File: src/rtl/router_local_ni.sv
// router_local_ni: router local-port network interface.
// This block accepts flits on a valid/ready input channel and checks their packet framing.
// It buffers the legal flits in a FIFO and loops them back on a valid/ready output channel.
// When SWAP_HDR is set, the dst/src halves of HEAD and SINGLE payloads are swapped on the way out.
module router_local_ni #(
   parameter int unsigned TYPE_WIDTH = 2,
   parameter int unsigned DATA_WIDTH = 32,
   parameter int unsigned DEPTH      = 4,
   parameter bit          SWAP_HDR   = 1'b1
) (
   input  logic                             clock,
   input  logic                             reset,
   input  logic [TYPE_WIDTH+DATA_WIDTH-1:0] in_flit,
   input  logic                             in_valid,
   output logic                             in_ready,
   output logic [TYPE_WIDTH+DATA_WIDTH-1:0] out_flit,
   output logic                             out_valid,
   input  logic                             out_ready,
   output logic [15:0]                      pkt_count,
   output logic [7:0]                       err_count,
   output logic                             busy
);

   localparam int unsigned FW = TYPE_WIDTH + DATA_WIDTH;
   localparam int unsigned HW = DATA_WIDTH / 2;
   localparam int unsigned AW = $clog2(DEPTH);

   localparam logic [TYPE_WIDTH-1:0] TySingle = 2'b00;
   localparam logic [TYPE_WIDTH-1:0] TyHead   = 2'b01;
   localparam logic [TYPE_WIDTH-1:0] TyBody   = 2'b10;
   localparam logic [TYPE_WIDTH-1:0] TyTail   = 2'b11;

   typedef enum logic {StIdle, StInPkt} state_e;

   state_e                r_state;
   state_e                w_state_next;
   logic [TYPE_WIDTH-1:0] w_in_type;
   logic                  w_accept;
   logic                  w_write;
   logic                  w_pkt_inc;
   logic                  w_err_inc;

   logic [FW-1:0]         r_mem [DEPTH];
   logic [AW-1:0]         r_wptr;
   logic [AW-1:0]         r_rptr;
   logic [AW:0]           r_count;
   logic [AW:0]           w_count_next;
   logic                  r_full;
   logic                  w_empty;
   logic                  w_push;
   logic                  w_pop;

   logic [FW-1:0]         w_head;
   logic [FW-1:0]         w_head_xf;
   logic [TYPE_WIDTH-1:0] w_head_type;
   logic [FW-1:0]         r_out_flit;
   logic                  r_out_valid;
   logic [15:0]           r_pkt_count;
   logic [7:0]            r_err_count;

   // Ready comes only from the registered full flag, so there is no path from out_ready.
   assign in_ready  = !r_full && !reset;
   assign w_accept  = in_valid && in_ready;
   assign w_in_type = in_flit[FW-1:DATA_WIDTH];
   assign w_push    = w_accept && w_write;
   assign w_empty   = (r_count == '0);
   assign w_pop     = !w_empty && (!r_out_valid || out_ready);

   assign out_flit  = r_out_flit;
   assign out_valid = r_out_valid && !reset;
   assign pkt_count = r_pkt_count;
   assign err_count = r_err_count;
   assign busy      = (r_state == StInPkt);

   // Framing state register.
   always_ff @(posedge clock) begin
      if (reset) begin
         r_state <= StIdle;
      end else begin
         r_state <= w_state_next;
      end
   end

   // Framing decisions. Dropped flits are still accepted but are never written.
   always_comb begin
      w_state_next = r_state;
      w_write      = 1'b0;
      w_pkt_inc    = 1'b0;
      w_err_inc    = 1'b0;
      if (w_accept) begin
         case (r_state)
            StIdle: begin
               if (w_in_type == TySingle) begin
                  w_write   = 1'b1;
                  w_pkt_inc = 1'b1;
               end else if (w_in_type == TyHead) begin
                  w_write      = 1'b1;
                  w_state_next = StInPkt;
               end else begin
                  w_err_inc = 1'b1;
               end
            end
            StInPkt: begin
               if (w_in_type == TyBody) begin
                  w_write = 1'b1;
               end else if (w_in_type == TyTail) begin
                  w_write      = 1'b1;
                  w_pkt_inc    = 1'b1;
                  w_state_next = StIdle;
               end else begin
                  w_err_inc = 1'b1;
               end
            end
            default: w_state_next = StIdle;
         endcase
      end
   end

   // Occupancy after this cycle's push and pop.
   always_comb begin
      w_count_next = r_count;
      if (w_push && !w_pop) begin
         w_count_next = r_count + 1'b1;
      end else if (!w_push && w_pop) begin
         w_count_next = r_count - 1'b1;
      end
   end

   // FIFO pointers, occupancy, and the registered full flag.
   always_ff @(posedge clock) begin
      if (reset) begin
         r_wptr  <= '0;
         r_rptr  <= '0;
         r_count <= '0;
         r_full  <= 1'b0;
      end else begin
         if (w_push) begin
            r_wptr <= r_wptr + AW'(1);
         end
         if (w_pop) begin
            r_rptr <= r_rptr + AW'(1);
         end
         r_count <= w_count_next;
         r_full  <= (w_count_next == (AW + 1)'(DEPTH));
      end
   end

   // FIFO storage. It needs no reset because the pointers define what is valid.
   always_ff @(posedge clock) begin
      if (w_push) begin
         r_mem[r_wptr] <= in_flit;
      end
   end

   assign w_head      = r_mem[r_rptr];
   assign w_head_type = w_head[FW-1:DATA_WIDTH];

   // Header halves are swapped as the flit moves into the output stage.
   always_comb begin
      w_head_xf = w_head;
      if (SWAP_HDR && ((w_head_type == TySingle) || (w_head_type == TyHead))) begin
         w_head_xf = {w_head_type, w_head[HW-1:0], w_head[DATA_WIDTH-1:HW]};
      end
   end

   // Registered output stage. It refills in the same cycle it is drained.
   always_ff @(posedge clock) begin
      if (reset) begin
         r_out_valid <= 1'b0;
         r_out_flit  <= '0;
      end else if (w_pop) begin
         r_out_valid <= 1'b1;
         r_out_flit  <= w_head_xf;
      end else if (out_ready) begin
         r_out_valid <= 1'b0;
      end
   end

   // Packet counter wraps and error counter saturates.
   always_ff @(posedge clock) begin
      if (reset) begin
         r_pkt_count <= '0;
         r_err_count <= '0;
      end else begin
         if (w_pkt_inc) begin
            r_pkt_count <= r_pkt_count + 16'd1;
         end
         if (w_err_inc && (r_err_count != 8'hFF)) begin
            r_err_count <= r_err_count + 8'd1;
         end
      end
   end

endmodule
File: config.mk
export PLATFORM = asap7
export DESIGN_NAME = router_local_ni
export DESIGN_NICKNAME = d
export VERILOG_FILES = /design/src/rtl/router_local_ni.sv
export SDC_FILE = /design/constraint.sdc
export NUM_CORES = 1
export LEC_CHECK = 0
export BUFFER_PORTS_ARGS = -buffer_cell BUFx2_ASAP7_75t_R
export CAP_MARGIN = 20
export CORE_MARGIN = 1
export CORE_UTILIZATION = 40
export CORNER = BC
export DETAILED_ROUTE_END_ITERATION = 8
export GPL_TIMING_DRIVEN = 0
export PLACE_DENSITY = 0.6
export SYNTH_ARGS = -nofsm -noshare
export SYNTH_HDL_FRONTEND = slang
export SYNTH_SLANG_ARGS = --single-unit
File: constraint.sdc
# times in ps, capacitances in fF
create_clock -name clock -period 290 [get_ports clock]
set_input_delay 14.5 -clock clock [delete_from_list [all_inputs] [get_ports clock]]
set_output_delay 14.5 -clock clock [all_outputs]
set_load 3 [all_outputs]
* After elaboration in Yosys (flattened, before gate mapping)
Memories as Yosys holds them, arrays and structs flattened. A register that Yosys moved wholly into a read port is not among the register bits.
Cells that the tools add are included.
Widths: inputs -> output; s select.
** Cells by class
- Bitwise logic cells :: 1
- Reductions and logical operators :: 20
- $add $sub $neg :: 6
- Multiplexer cells :: 28
- Equality and inequality tests :: 6
** Operator list (number)
- $mux 32 :: 1
- $mux 1 :: 19
- $add 16x1->16 const B :: 1
- $add 8x1->8 const B :: 1
- $logic_and 1x1->1 :: 8
- $ne 8x8->1 const B :: 1
- $pmux 1 s2 :: 4
- $logic_not 1->1 :: 6
- $mux 3 :: 2
- $add 2x1->2 const B :: 2
- $eq 2x1->1 const B :: 2
- $eq 2x2->1 const B :: 2
- $logic_not 2->1 :: 2
- $mux 2 :: 2
- $add 3x1->3 const B :: 1
- $eq 3x3->1 const B :: 1
- $logic_not 3->1 :: 1
- $sub 3x1->3 const B :: 1
- $logic_or 1x1->1 :: 2
- $reduce_bool 2->1 :: 1
- $not 1->1 :: 1
** Word-level totals
- Output and inout bits :: 61
- Memories :: 1
- Bits in registers :: 68
- Bits in writable memories :: 136
- Word-level logic and storage cells :: 71
** Memory list
- r_mem :: words 4, width 34, read ports 1, clocked after memory_dff 1, write ports 1, RTL line 43 : logic [FW-1:0] r_mem [DEPTH];

* Longest topological paths before layout
Gate-level depths: netlist (run 1).
- Depth in word-level cells :: 11
- Gate-level depth with buffers :: 9

* Least setup slack after synthesis (run 1)
OpenSTA, ideal clock, no wires.
- Kind :: reg-to-reg
- Start :: register r_state (netlist: busy)
- End :: memory r_mem[3][23] (netlist bit)
- Path slack :: 81.9 ps
- Library setup time :: 15.0 ps
- Data arrival time :: 193.1 ps
- Stages on the path, launching flop included :: 9
- Buffers on the path :: 4
- Required time :: 275.0 ps
- Clock period less this slack :: 208.1 ps
- Cells stage by stage :: DFFHQNx1 > XOR2x1 > AND4x1 > BUFx6f > AND3x1 > BUFx6f > BUFx12f > BUFx12f > AO21x2
** On the way
- Cells in the longest elaborated chain, start to end :: 6
** RTL lines
- start: declaration :: RTL line 35 : state_e r_state;
- start signal: assignment :: RTL line 78 : r_state <= StIdle;
- start signal: assignment :: RTL line 80 : r_state <= w_state_next;
- $not 1->1
- $pmux 1 s2 * :: RTL line 91 : case (r_state)
- $mux 1 * :: RTL line 90 : if (w_accept) begin
- $logic_and 1x1->1 * :: RTL line 65 : assign w_push = w_accept && w_write;
- $mux 1 * :: RTL line 150 : if (w_push) begin
- $mux 1 (implied by the code) * :: RTL line 151 : r_mem[r_wptr] <= in_flit;
- end: declaration :: RTL line 43
Mark *: on every way between the ends. The rest lies on a longest branch, timed or not.

==> results of run 1 <==
==> cell families after synthesis <==
group / Yosys count / share of synthesized area, %
AO/OA/AOI/OAI: 276 / 20.6
buffers and inverters: 225 / 11.3
XOR/XNOR: 9 / 1.03
AND/OR/NAND/NOR: 394 / 24.9
flip-flops: 206 / 42.2
==> path summary, 6_finish.rpt <==
path | startpoint | endpoint | slack, ps
max | flop | out_flit[27] | 42
min reg2reg | pkt_count[7] | pkt_count[7] | 40
max reg2reg | flop | out_flit[27] | 42
min | reset | r_wptr[1] | 3
==> state kept, by name, indices dropped and copies added (netlist names), named ones only <==
| name | flops |
|---|---|
| err_count | 8 |
| r_mem | 136 |
| r_count | 3 |
| out_flit | 34 |
| r_wptr | 2 |
| busy | 1 |
| r_out_valid | 1 |
| pkt_count | 16 |
| r_full | 1 |
| r_rptr | 2 |
==> worst reg2reg max path, stage delays in order (launching register included) <==
cell and delay [ps]:
DFFHQNx1 57, INVx1 33, OA211x2 40, BUFx2 21, NOR2x1 22, BUFx2 29, OR3x1 19, AO32x1 19
==> synth_stat cells (13+ instances only) <==
master    number  area, µm²
AO32x1        32       3.73
AO21x1        75       6.56
BUFx6f        16       2.33
NAND2x1       74       6.47
OR4x1         40       4.08
AO21x2        70       7.14
DFFHQNx1     206       60.1
NOR2x1       179       15.7
OR3x1         56       4.90
BUFx2         50       3.65
INVx1        140       6.12
AND3x1        17       1.49
OA211x2       73       8.51
BUFx12f       13       3.41
==> power groups by stage <==
stage	clock [µW]	sequential, µW	combinational, µW
after global routing	956	1820	2060
final	914	1800	1980
after floorplan	0	1810	1560
after CTS	922	1800	1970
after detailed placement	0	1830	1890
after global placement	0	1840	1880
==> area by class of cell <==
class	instances	area [µm²]
multi-input combinational	679	66.2
clock buffer	40	6.04
fill	1895	178
timing repair buffer	271	19.8
buffer	85	9.91
inverter	140	6.12
clock inverter	2	0.146
sequential	206	60.1
tap	138	4.02
==> stage by stage <==
step,hold slack [ps],total power [µW]
2_1_floorplan,18.1,3360
3_3_place_gp,34.1,3720
3_5_place_dp,34.2,3720
4_1_cts,0.0721,4690
5_1_grt,0.803,4830
6_report,2.75,4690
==> placed cells by master, fill, tap and decap left out <==
master	Yosys	layout
BUFx2	50	326
OR2x2	8	8
XNOR2x1	1	1
AOI211x1	5	5
AO32x1	32	32
OAI21x1	7	7
BUFx4f	0	7
XNOR2x2	7	7
OAI22x1	1	1
OR4x1	40	40
BUFx4	0	3
BUFx3	6	6
BUFx12f	13	13
OA21x2	9	9
AO21x2	70	70
BUFx12	0	3
BUFx6f	16	16
OR5x1	3	3
NAND2x1	74	74
OA211x2	73	73
NOR3x1	2	2
AND3x1	17	17
XOR2x1	1	1
AND2x2	9	9
BUFx8	0	22
INVx1	140	140
INVx3	0	2
AO21x1	75	75
AO211x2	1	1
NOR2x1	179	179
AND4x1	3	3
DFFHQNx1	206	206
AOI21x1	3	3
AND5x1	3	3
OR3x1	56	56
==> layer usage <==
metal  share of wire [%]  track usage [%]  vias to the layer above  wire [µm]
M4                   8.0             2.47                       93        277
M6                     0                0                        0          0
M1                     -                -                     4309          -
M5                   2.8             1.89                        0         97
M7                     0                0                        -          0
M2                    42             23.0                     5835       1460
M3                    47             19.0                      529       1630
==> timing repair <==
item	CTS	global route
resized for setup	0	0
hold endpoints to repair	151	2
hold buffers	174	1
==> flow_summary.yaml, run 1 <==
min_path:
  whs_path_depth: 6
  hold_class: "in -> reg"
die:
  io_pins: 99
  die_height_um: 20.9
  core_um2: 350
  row_count: 69
  start_util_pct: 40.6
  die_area_um2: 435
  die_width_um: 20.9
clock_tree:
  cts_buffers: 25
  ctsRootBufferMaster: "BUFx4"
  cts_setup_buffers: 0
  clk_path_buf_depth: 3
  cts_sinks: 206
  htree_levels: 1
  clkTransAtPathRegs_ps: 12
  cts_tree: "done"
  clk_latency_ps: 72
timing:
  fmax_ghz: 4.03
  setup_violations: 0
  rsz0062_at_grt: "false"
  slew_headroom_pct: 83.3
  clock_skew_ps: 4.39
  fin_crit_sh_pct: 85.5
  fin_crit_ps: 248
  final_hold_viol_count: 0
  fin_ws_ps: 41.9
  setup_tns_ps: 0
  drv_slew: 0
  tightest_slew_ps: 53.5
setup_path:
  end_kind: "flop"
  crit_required_ps: 352
  crit_fanout: 10
  cp_cell_sequence: "INVx1 > OA211x2 > BUFx2 > NOR2x1 > BUFx2 > OR3x1 > AO32x1"
  cp-start-kind: "flop"
  path_common_cell: "BUFx2"
  crit_cells: 7
  max_stage_delay_ps: 57
  path_class: "reg -> reg"
  r2r_cells: 7
  cpLargestDelayFamily: "buffers and inverters"
  path_buf_inv: 3
  arrival_ps: 310
  cp_slowest_cell: "DFFHQNx1"
global_route:
  grt_start_max_net_pins: 12
  grt_pass1_wl_mm: 5.28
  grt.total_usage_pct: 9.52
  grt_remaining_overflow: 0
  grt_pass1_vias: 10055
pwr:
  p_sw_uw: 1560
  pwr-share-comb_pct: 42.1
  p_seq_share_pct: 38.4
  clkPwrFrac_pct: 19.5
  vdd_drop_max_uv: 6690
  p_leak_uw: 0.113
  switching_share_pct: 33.3
  p_int_uw: 3130
  p_per_area_mw_per_mm2: 27200
yosys:
  synth_area_per_cell_um2: 0.128
  synth_area_um2: 142
  ys_seq_elements: 206
  async_flop_share_pct: 0
  syn_nets: 1148
  ys.flop_type: "DFFHQNx1"
  synth_cells: 1110
  yosysWarnings: 1
  yosysUniqueCellTypes: 30
  ys_seq_area_share_pct: 42.2
placed_design:
  placed_area_um2: 153
  dp_cells: 1344
  pre_cts_ws_ps: 43.3
  dpl.hpwl_mm: 2.49
  place_congestion: 0.600
  port-buffer-count: 96
layout:
  fin_area_um2: 172
  fin_util_pct: 49.2
  fin_cells: 1561
  fin_nets: 1446
  n_antenna_cell: 0
  drive_above_1_share_pct: 40.4
  syn2layout_area_growth_pct: 21.1
routing:
  wire_per_inst_um: 2.22
  viasPerCell: 6.90
  initialDrtViolationCount: 233
  antenna_left: 0
  firstDrtPassIters: 4
  vias: 10766
  drt-total-wl_mm: 3.46
  drc: 0
status:
  status: "finished clean"
job:
  drv_cap: 0
(Power assumes the default switching activity.)
==> run 2, diff against run 1 <==
--- a/config.mk
+++ b/config.mk
@@ -12,6 +12,7 @@
 export CORNER = BC
 export DETAILED_ROUTE_END_ITERATION = 8
 export GPL_TIMING_DRIVEN = 0
+export MAX_ROUTING_LAYER = M5
 export PLACE_DENSITY = 0.6
 export SYNTH_ARGS = -nofsm -noshare
 export SYNTH_HDL_FRONTEND = slang
==> flow_summary.yaml, run 2 (synthesis gave the netlist of run 1 again) <==
placed_design:
  port-buffer-count: 96
  dpl.hpwl_mm: 2.49
  place_congestion: 0.673
  pre_cts_ws_ps: 43.3
global_route:
  grt_start_max_net_pins: 12
  grt_pass1_vias: 10027
  grt_remaining_overflow: 0
  grt.total_usage_pct: 12.4
  grt_pass1_wl_mm: 5.27
routing:
  m4_length_um: 268
  drc: 0
  m3_length_mm: 1.63
  viasPerCell: 6.93
  wire_per_inst_um: 2.22
  drt-total-wl_mm: 3.46
  initialDrtViolationCount: 250
  firstDrtPassIters: 3
  antenna_left: 0
  vias: 10815
  wl_m2_mm: 1.48
die:
  row_count: 69
  start_util_pct: 40.6
  core_um2: 350
  die_width_um: 20.9
  io_pins: 99
  die_area_um2: 435
  die_height_um: 20.9
layout:
  final_common_cell: "BUFx2"
  regArea_um2: 60.1
  drive_above_1_share_pct: 40.4
  nFillCells: 1895
  regMostFlops: "r_mem"
  n_antenna_cell: 0
  syn2layout_area_growth_pct: 21.1
  final_cell_mix: "BUFx2 (326), DFFHQNx1 (206), NOR2x1 (179)"
  multi_input_area_um2: 66.2
  largest_reg_flops: 136
  fin_nets: 1446
min_path:
  hold_class: "in -> reg"
  hold_path_end: "r_full"
  whs_path_depth: 6
  holdCritStartpoint: "out_ready"
pwr:
  vdd_drop_max_uv: 6710
  p_per_area_mw_per_mm2: 27300
  p_leak_uw: 0.113
  finalPower_uw: 4690
timing:
  final_hold_viol_count: 0
  fin_crit_ps: 251
  tightest_slew_ps: 53.0
  fin_crit_sh_pct: 86.6
  slew_headroom_pct: 83.5
  setup_violations: 0
  rsz0062_at_grt: "false"
  fin_ws_ps: 38.7
  drv_slew: 0
  setup_tns_ps: 0
  clock_skew_ps: 4.77
  fmax_ghz: 3.98
clock_tree:
  cts_buffers: 25
  clk_path_buf_depth: 3
  cts_resized: 0
  cts_sinks: 206
  htree_levels: 1
  clkTransAtPathRegs_ps: 13
  ctsRootBufferMaster: "BUFx4"
  clk_latency_ps: 72
  cts_tree: "done"
setup_path:
  r2r_setup_slack_ps: 39
  r2r_cells: 7
  arrival_ps: 313
  cp-start-kind: "flop"
  path_class: "reg -> reg"
  r2r-end: "out_flit[30]"
  crit_fanout: 10
  crit_required_ps: 351
  end_kind: "flop"
status:
  status: "finished clean"
job:
  drv_cap: 0
[run 2: worst max-delay path by stage]
stage               startpoint      endpoint  slack [ps]
floorplan                 busy  r_mem[3][23]          82
global placement          flop  out_flit[27]          43
detailed placement        flop  out_flit[30]          43
CTS                       flop  out_flit[30]          45
global route              flop  out_flit[27]          34
finish                    flop  out_flit[30]          39
[run 2: worst max-delay path: stages, from the launching register on]
cell,delay [ps]
DFFHQNx1,57
INVx1,30
OA211x2,38
BUFx2,22
NOR2x1,21
BUFx2,29
OR3x1,18
AO32x1,19
[run 2: layer usage]
layer / global-route usage, % / part of all wire, % / vias to the layer above
M1: - / - / 4310
M2: 23.0 / 43 / 5877
M3: 19.2 / 47 / 535
M4: 2.39 / 7.7 / 93
M5: 1.66 / 2.4 / 0
M6: - / 0 / 0
M7: - / 0 / -
[run 2: where the power goes]
group,switching (µW),leakage (µW),internal (µW)
combinational,939,0.0770,1040
clock,398,0.00519,519
sequential,228,0.0305,1570
total,1570,0.113,3130
[run 2: layout make-up]
cell class,count,area share [%]
buffer,85,5.76
clock buffer,40,3.50
clock inverter,2,0.0846
inverter,140,3.56
multi-input combinational,679,38.4
sequential,206,34.9
tap,138,2.34
timing repair buffer,271,11.5
[run 2: repair_timing]
item,in CTS,in global routing
hold buffers,174,1
setup endpoints to repair,0,0
hold endpoints to repair,151,2
setup buffers,0,0
[run 2: per-stage QoR]
step / hold slack, ps / std cells / area, µm² / utilization (%)
5_1_grt: 0.776 / 1561 / 172 / 49.2
3_5_place_dp: 34.2 / 1344 / 153 / 43.8
3_3_place_gp: 34.1 / 1344 / 153 / 43.8
6_report: 2.32 / 1561 / 172 / 49.2
4_1_cts: 0.0353 / 1560 / 172 / 49.2
2_1_floorplan: 18.1 / 1110 / 142 / -
